--- src/rtl/ysquare_bidir_lane_ctrl.sv ---
// Per-lane bidirectional pad controller with a dead-gap turnaround FSM and a synchronised input path.
// Optional feature: define LOOPBACK_EN to add lb_en (pad_out looped back into the synchroniser).
module ysquare_bidir_lane_ctrl #(
    parameter int WIDTH       = 8,
    parameter int TURN_CYCLES = 2,
    parameter int SYNC_STAGES = 2
) (
    input  logic             clk,
    input  logic             rst,
    input  logic             cfg_valid,
    output logic             cfg_ready,
    input  logic [WIDTH-1:0] cfg_dir,
    input  logic [WIDTH-1:0] tx_data,
    input  logic [WIDTH-1:0] pad_in,
`ifdef LOOPBACK_EN
    input  logic             lb_en,
`endif
    output logic [WIDTH-1:0] pad_out,
    output logic [WIDTH-1:0] pad_oe,
    output logic [WIDTH-1:0] rx_data,
    output logic             rx_valid,
    output logic             busy
);

    typedef enum logic {ST_ACTIVE, ST_TURN} state_t;

    state_t           state_reg, state_next;
    logic [WIDTH-1:0] dir_reg, dir_next;
    logic [WIDTH-1:0] pend_reg, pend_next;
    logic [WIDTH-1:0] mask_reg, mask_next;
    logic [3:0]       cnt_reg, cnt_next;

    logic [WIDTH-1:0] oe_next, out_next;
    logic [WIDTH-1:0] pad_oe_reg, pad_out_reg;
    logic [WIDTH-1:0] sync_in, sync_out, rx_next;
    logic [WIDTH-1:0] rx_reg, rx_prev_reg;
    logic             rx_valid_reg;
    logic [WIDTH-1:0] chg;
    logic             lb_on;

`ifdef LOOPBACK_EN
    assign lb_on = lb_en;
`else
    assign lb_on = 1'b0;
`endif

    // State register
    always_ff @(posedge clk) begin
        if (rst) begin
            state_reg <= ST_ACTIVE;
            dir_reg   <= '0;
            pend_reg  <= '0;
            mask_reg  <= '0;
            cnt_reg   <= '0;
        end else begin
            state_reg <= state_next;
            dir_reg   <= dir_next;
            pend_reg  <= pend_next;
            mask_reg  <= mask_next;
            cnt_reg   <= cnt_next;
        end
    end

    assign chg = dir_reg ^ cfg_dir;

    // Next-state logic
    always_comb begin
        state_next = state_reg;
        dir_next   = dir_reg;
        pend_next  = pend_reg;
        mask_next  = mask_reg;
        cnt_next   = cnt_reg;
        case (state_reg)
            ST_ACTIVE: begin
                if (cfg_valid && (chg != '0)) begin
                    pend_next  = cfg_dir;
                    mask_next  = chg;
                    cnt_next   = 4'(TURN_CYCLES);
                    state_next = ST_TURN;
                end
            end
            default: begin
                if (cnt_reg == 4'd1) begin
                    dir_next   = pend_reg;
                    mask_next  = '0;
                    state_next = ST_ACTIVE;
                end else begin
                    cnt_next = cnt_reg - 4'd1;
                end
            end
        endcase
    end

    // Outputs are computed from the next state so a changing lane drops oe
    // on the very edge that accepts the new direction.
    always_comb begin
        cfg_ready = (state_reg == ST_ACTIVE);
        busy      = (state_reg == ST_TURN);
        out_next  = tx_data & dir_next & ~mask_next;
        oe_next   = lb_on ? '0 : (dir_next & ~mask_next);
    end

    always_ff @(posedge clk) begin
        if (rst) begin
            pad_oe_reg  <= '0;
            pad_out_reg <= '0;
        end else begin
            pad_oe_reg  <= oe_next;
            pad_out_reg <= out_next;
        end
    end

    assign pad_oe  = pad_oe_reg;
    assign pad_out = pad_out_reg;

    assign sync_in = lb_on ? pad_out_reg : pad_in;

    genvar gi;
    generate
        for (gi = 0; gi < SYNC_STAGES; gi++) begin : sync_gen
            logic [WIDTH-1:0] stage_reg;
            if (gi == 0) begin : g_first
                always_ff @(posedge clk) begin
                    if (rst) stage_reg <= '0;
                    else     stage_reg <= sync_in;
                end
            end else begin : g_rest
                always_ff @(posedge clk) begin
                    if (rst) stage_reg <= '0;
                    else     stage_reg <= sync_gen[gi-1].stage_reg;
                end
            end
        end
    endgenerate

    assign sync_out = sync_gen[SYNC_STAGES-1].stage_reg;
    assign rx_next  = lb_on ? sync_out : (sync_out & ~dir_reg);

    // rx_valid flags a change one cycle after rx_data shows it
    always_ff @(posedge clk) begin
        if (rst) begin
            rx_reg       <= '0;
            rx_prev_reg  <= '0;
            rx_valid_reg <= 1'b0;
        end else begin
            rx_reg       <= rx_next;
            rx_prev_reg  <= rx_reg;
            rx_valid_reg <= (rx_reg != rx_prev_reg);
        end
    end

    assign rx_data  = rx_reg;
    assign rx_valid = rx_valid_reg;

endmodule
--- config.mk ---
export PLATFORM = ihp-sg13g2
export DESIGN_NAME = ysquare_bidir_lane_ctrl
export DESIGN_NICKNAME = d
export VERILOG_FILES = /design/src/rtl/ysquare_bidir_lane_ctrl.sv
export SDC_FILE = /design/constraint.sdc
export NUM_CORES = 1
export LEC_CHECK = 0
export CORE_ASPECT_RATIO = 1.25
export CORE_MARGIN = 22
export CORE_UTILIZATION = 52
export CTS_BUF_LIST = sg13g2_buf_8
export DETAILED_ROUTE_END_ITERATION = 8
export DONT_BUFFER_PORTS = 1
export GPL_TIMING_DRIVEN = 1
export MAX_ROUTING_LAYER = Metal4
export PLACE_DENSITY = 0.73
export SYNTH_ARGS = -nofsm -noshare
export SYNTH_HDL_FRONTEND = slang
export SYNTH_SLANG_ARGS = --single-unit
--- constraint.sdc ---
create_clock -name clk -period 1 [get_ports clk]
set_input_delay 0.2 -clock clk [delete_from_list [all_inputs] [get_ports clk]]
set_output_delay 0.2 -clock clk [all_outputs]
set_load 0.005 [all_outputs]
==> summary.txt, run 1 <==
outcome - complete, but fails checks
violated checks - max-fanout violations, negative setup slack
starting density of the core - 0.534
CTS Hold Buffers Added - 0
dpl cell area - 7080 um2
clock skew - 0.00633 ns
Metal3 wire length - 4.38 mm
final setup fails - 33
critical path arrival - 1.17 ns
gpl congestion - 0.628
H-tree Lvls - 4
Clock Sinks - 78
Clk Latency, worst-skew pair - 0.23 ns
gr busiest metal - Metal2
Die X - 143 um
Rel. slew slack - 0.922
largest net degree at the start of global routing - 59
# DRC - 0
Boundary Pins - 54
GRT overflow - 0
Area growth, synth to finish - 19.7%
Final Cell Area - 7610 um2
ys flop type - dfrbpq_1
pins over their fanout limit - 1
routing usage on Metal4 - 0.000579
Tcrit/Tclk final - 1.06
Worst-Margin Slew - 0.196 ns
vias in the first global route - 2,618
Synthesis Warnings - 1
buffers added on ports - 0
Detail Placement HPWL - 8.01 mm
full die area - 24,000 um2
clk buf depth - 2
syn_area_per_cell - 19.6 um2
most area-hungry cell type in the Yosys netlist - dfrbpq_1
dpl ws - -0.0902 ns
CTS buffer count - 17
Pre-antenna DRT Iters - 4
pwr/cell area - 907 nW/um2
GRT Metal2 Usage - 0.172
Synth Instances - 325
startpoint types - flop
Metal3 capacity usage during global routing - 0.0951
Final Worst Setup Slack - -0.0615 ns
CTS clk-pin slew, worst paths - 0.03 ns
Hold Fails Final Rpt - 0
fill count - 608
total wire length - 10.6 mm
detailed-route via count - 2,498
Metal2 WL - 5.97 mm
Synth cell types - 29
CP required - 1.11 ns
worst setup path class - flop to flop
Metal4 Wirelength - 231 um
tapcell count - 0
first-pass GRT wire length - 16.6 mm
Nets - 482
Slew Limit Fails - 0
commonest cells in the synthesized netlist - dfrbpq_1 (78), nor2b_1 (45), nand3_1 (24), o21ai_1 (19)
Die Y-Extent - 168 um
CTS tree - built
Peak Freq - 0.942 GHz
crit path max fanout - 3
Total GRT Usage - 0.0897
share of the yosys chip area belonging to registers - 0.601
Antenna Violating Nets Remaining - 0
CTS root buffer - buf_8
flops & latches, synth - 78
drt via density - 5.49
initial antenna violation count - 0
cell area after synthesis - 6360 um2
share of the synthesized area in the top cell type - 0.601
VDD IR max - 10.5 mV
Cell Rows - 32
wire length per cell - 23.3 um
max FFs per register - 16
Leak - 304 nW
RSZ-0062 raised after global routing - yes
layout cell share with drive strength beyond 1 - 0.116
Antenna Cells - 0
crit end category - flop
initial drt markers - 115
worst min path class - input port to flop
total of max-cap violations - 0
top area cells in the synthesized netlist - dfrbpq_1 (60%), nor2b_1 (6.4%), xor2_1 (3.7%)
most common cell in the netlist - dfrbpq_1
Core Area - 11,900 um2
Tmin final - 1.06 ns
-- report_power, final --
part	total [mW]	internal, mW	switching [mW]
Clock	2.02	1.24	0.775
Sequential	4.44	4.39	0.0421
Combinational	0.449	0.199	0.250
-- placed cells by master (no fill, tap or decap) --
master,count
dfrbpq_2,5
xor2_1,16
buf_4,7
and3_1,15
a21oi_2,13
nand2b_1,2
a21o_1,4
and2_1,9
nand3b_1,2
or3_2,1
nor4_1,4
tiehi,78
or4_1,2
a221oi_1,2
or3_1,2
inv_1,18
dfrbpq_1,73
buf_2,8
o21ai_1,19
buf_1,35
nand4_1,8
nand3_1,24
nor3_2,1
nand2_1,12
nor2_1,9
buf_8,18
nor3_1,2
mux2_1,8
nor2b_1,45
a21oi_1,13
-- critical path, cell delays in order, from the launching register on --
cell and delay, ns:
dfrbpq_2 0.18, xor2_1 0.12, or4_1 0.24, buf_1 0.08, o21ai_1 0.10, buf_2 0.12, a21o_1 0.10
-- routing by layer --
metal,up-vias,part of all wire
Metal4,0,0.022
Metal2,1110,0.56
Metal3,39,0.41
Metal1,1349,-
Metal5,-,0
-- per-stage QoR --
stage               utilization  power [mW]  setup TNS (ns)  std cells  hold WS [ns]
floorplan                     -        4.78         -0.0334        402         0.245
global placement          0.595        4.87           -1.60        427         0.248
detailed placement        0.595        4.88           -2.05        427         0.250
CTS                       0.634        6.91           -1.34        451        0.0450
global route              0.639        7.12           -3.49        455        0.0240
finish                    0.639        6.90           -1.14        455        0.0338
-- cell type report --
class	instances	area, um2	share of cell area
Clock inverter	2	10.9	0.00143
Sequential cell	78	3830	0.503
Timing Repair Buffer	51	452	0.0594
Inverter	16	87.1	0.0114
Multi-Input combinational cell	213	2260	0.297
Clock buffer	17	401	0.0527
Tie cell	78	566	0.0744
-- timing repair --
action                     4_1_cts  5_1_grt
pin swaps                        3       11
setup endpoints to repair       33       42
cloned                           0        0
setup buffers                    5        4
resized for setup                3       11
-- worst paths after layout --
path,to,slack [ns],cells after the start,start
hold / removal,busy,0.03,1,rst
setup reg to reg,cnt_reg[0],-0.06,6,dir_reg[7]
setup / recovery,cnt_reg[0],-0.06,6,dir_reg[7]
hold reg to reg,sync_gen[1].stage_reg[7],0.26,1,sync_gen[0].stage_reg[7]
-- cells by family after synthesis --
| family | after synthesis | synth area share |
|---|---|---|
| compound gates | 51 | 0.0853 |
| simple gates | 138 | 0.209 |
| flops | 78 | 0.601 |
| buf+inv | 33 | 0.0445 |
| xor+xnor | 16 | 0.0365 |
| mux | 8 | 0.0228 |
| other cells | 1 | 0.00114 |
(Power assumes the default switching activity.)
==> inputs of run 2 (changes only) <==
Settings changed: CTS_BUF_LIST sg13g2_buf_8 to default, SKIP_LAST_GASP from default to 1.
==> run 2 against run 1 <==
Net effect:
- the run still ends with max-fanout violations, negative setup slack unresolved
- register-to-register slack hardly changed
- maximum frequency is 1.2% lower
- cell area is 5.2% higher
- first-iteration DRC count is 2.6% lower
- combinational power is 16% higher
- die area stayed put
- wire length is 3.2% higher
- sequential share of layout area is 2.5 points lower
- non-clock buffer count is 24 higher
- largest cell class unchanged
==> summary.txt, run 2 (synthesized netlist as in run 1, its figures left out) <==
outcome - complete, but fails checks
violated checks - max-fanout violations, negative setup slack
CTS buffer count - 17
worst r2r src - dir_reg[5]
Tcrit/Tclk final - 1.07
crit end category - flop
Area growth, synth to finish - 26.0%
wire length per cell - 22.8 um
H-tree Lvls - 4
commonest non-fill, non-tap cell in the layout - tiehi
Worst path max stage delay - 0.24 ns
VDD IR max - 6.94 mV
Metal2 WL - 6.17 mm
max FFs per register - 16
starting density of the core - 0.534
dpl cell area - 7080 um2
first-pass GRT wire length - 17.0 mm
Fin Hold WS - 0.00442 ns
Tmin final - 1.07 ns
Cell Rows - 32
worst setup path class - flop to flop
Nets - 506
Metal4 Wirelength - 180 um
Boundary Pins - 54
Detail Placement HPWL - 8.01 mm
Clock Sinks - 78
CP startpoint - dir_reg[5]
R2R Setup Slk - -0.07 ns
detailed-route via count - 2,557
critical path arrival - 1.29 ns
Slew Limit Fails - 0
Antenna Cells - 0
pins over their fanout limit - 1
Final Cell Area - 8010 um2
hold path start - rst
gpl congestion - 0.628
layout cell share with drive strength beyond 1 - 0.125
Rel. slew slack - 0.923
Clk Latency, worst-skew pair - 0.34 ns
CTS clk-pin slew, worst paths - 0.03 ns
initial antenna violation count - 0
r2r endpoint - pad_oe[5]
Die Y-Extent - 168 um
initial drt markers - 112
commonest non-fill, non-tap cells in the layout - tiehi (78), dfrbpq_1 (72), nor2b_1 (45), buf_1 (37), nand3_1 (24)
drt via density - 5.34
Peak Freq - 0.930 GHz
hold worst-path end - cnt_reg[2]
clk buf depth - 2
total wire length - 10.9 mm
RSZ-0062 raised after global routing - yes
full die area - 24,000 um2
Metal3 wire length - 4.58 mm
tapcell count - 0
WHS Path Cells - 2
final setup fails - 33
buffers added on ports - 0
Worst-Margin Slew - 0.194 ns
Die X - 143 um
Total GRT Usage - 0.0918
crit path max fanout - 8
GRT overflow - 0
CP max stage cell - or4_1
CP delay by family, top - simple AND/OR/NAND/NOR gates
worst min path class - input port to flop
Hold Fails Final Rpt - 0
Fin Setup TNS - -1.44 ns
startpoint types - flop
total of max-cap violations - 0
pwr/cell area - 866 nW/um2
CTS tree - built
CTS root buffer - buf_4
clock skew - 0.00560 ns
# DRC - 0
Pre-antenna DRT Iters - 4
Leak - 289 nW
Final Worst Setup Slack - -0.0748 ns
R2R cell count - 6
Antenna Violating Nets Remaining - 0
Core Area - 11,900 um2
largest net degree at the start of global routing - 33
Cell Chain, Critical Path - xor2_1, or4_1, o21ai_1, buf_2, buf_8, a21oi_2
CP Buf/Inv Count - 2
CP required - 1.22 ns
vias in the first global route - 2,726
## run 2: cell types whose count changed in the layout (fill, tap and decap cells not counted)
cell	change
dlygate4sd3_1	+20
a21oi_1	-4
buf_8	+1
dfrbpq_2	+1
buf_1	+2
buf_2	+1
dfrbpq_1	-1
a21oi_2	+4
## run 2: worst max path at each step
stage	to	slack (ns)	cells past startpoint
floorplan	pad_oe[0]	-0.003	6
global placement	pend_reg[6]	-0.08	6
detailed placement	pad_oe[5]	-0.09	5
CTS	pend_reg[4]	-0.06	6
global route	pad_oe[5]	-0.13	6
finish	pad_oe[5]	-0.07	6
## run 2: repair_timing
action	4_1_cts	5_1_grt
gates resized for setup	4	18
endpoints found under the setup margin	34	43
gates cloned	0	0
hold endpoints to repair	36	1
pin swaps	3	11
setup buffers	5	4
hold buffers	19	1
## run 2: final cells by class
type,instances,area [um2]
fill,571,3890
sequential,78,3830
multi-input combinational,213,2290
timing repair buffer,75,835
tie,78,566
clock buffer,17,392
inverter,16,87.1
clock inverter,2,10.9
## run 2: worst register-to-register path: stages, from the launching register on
cell      delay (ns)
dfrbpq_1        0.18
xor2_1          0.13
or4_1           0.24
o21ai_1         0.14
buf_2           0.12
buf_8           0.09
a21oi_2         0.05
## run 2: stage by stage
| stage | power (mW) | cells | worst slack, ns | util |
|---|---|---|---|---|
| after global placement | 4.87 | 427 | -0.0765 | 0.595 |
| after floorplan | 4.78 | 402 | -0.00334 | - |
| after CTS | 6.94 | 470 | -0.0625 | 0.659 |
| after global routing | 7.17 | 479 | -0.129 | 0.673 |
| final | 6.94 | 479 | -0.0748 | 0.673 |
| after detailed placement | 4.88 | 427 | -0.0902 | 0.595 |
## run 2: routing by layer
metal | share of wire | GRT usage
Metal2 | 0.56 | 0.174
Metal3 | 0.42 | 0.0986
Metal4 | 0.016 | 0.000579
Metal5 | 0 | -
## run 2: where the power goes
group | switching (mW) | internal [mW]
Combinational | 0.271 | 0.251
Clock | 0.772 | 1.21
Sequential | 0.0430 | 4.39
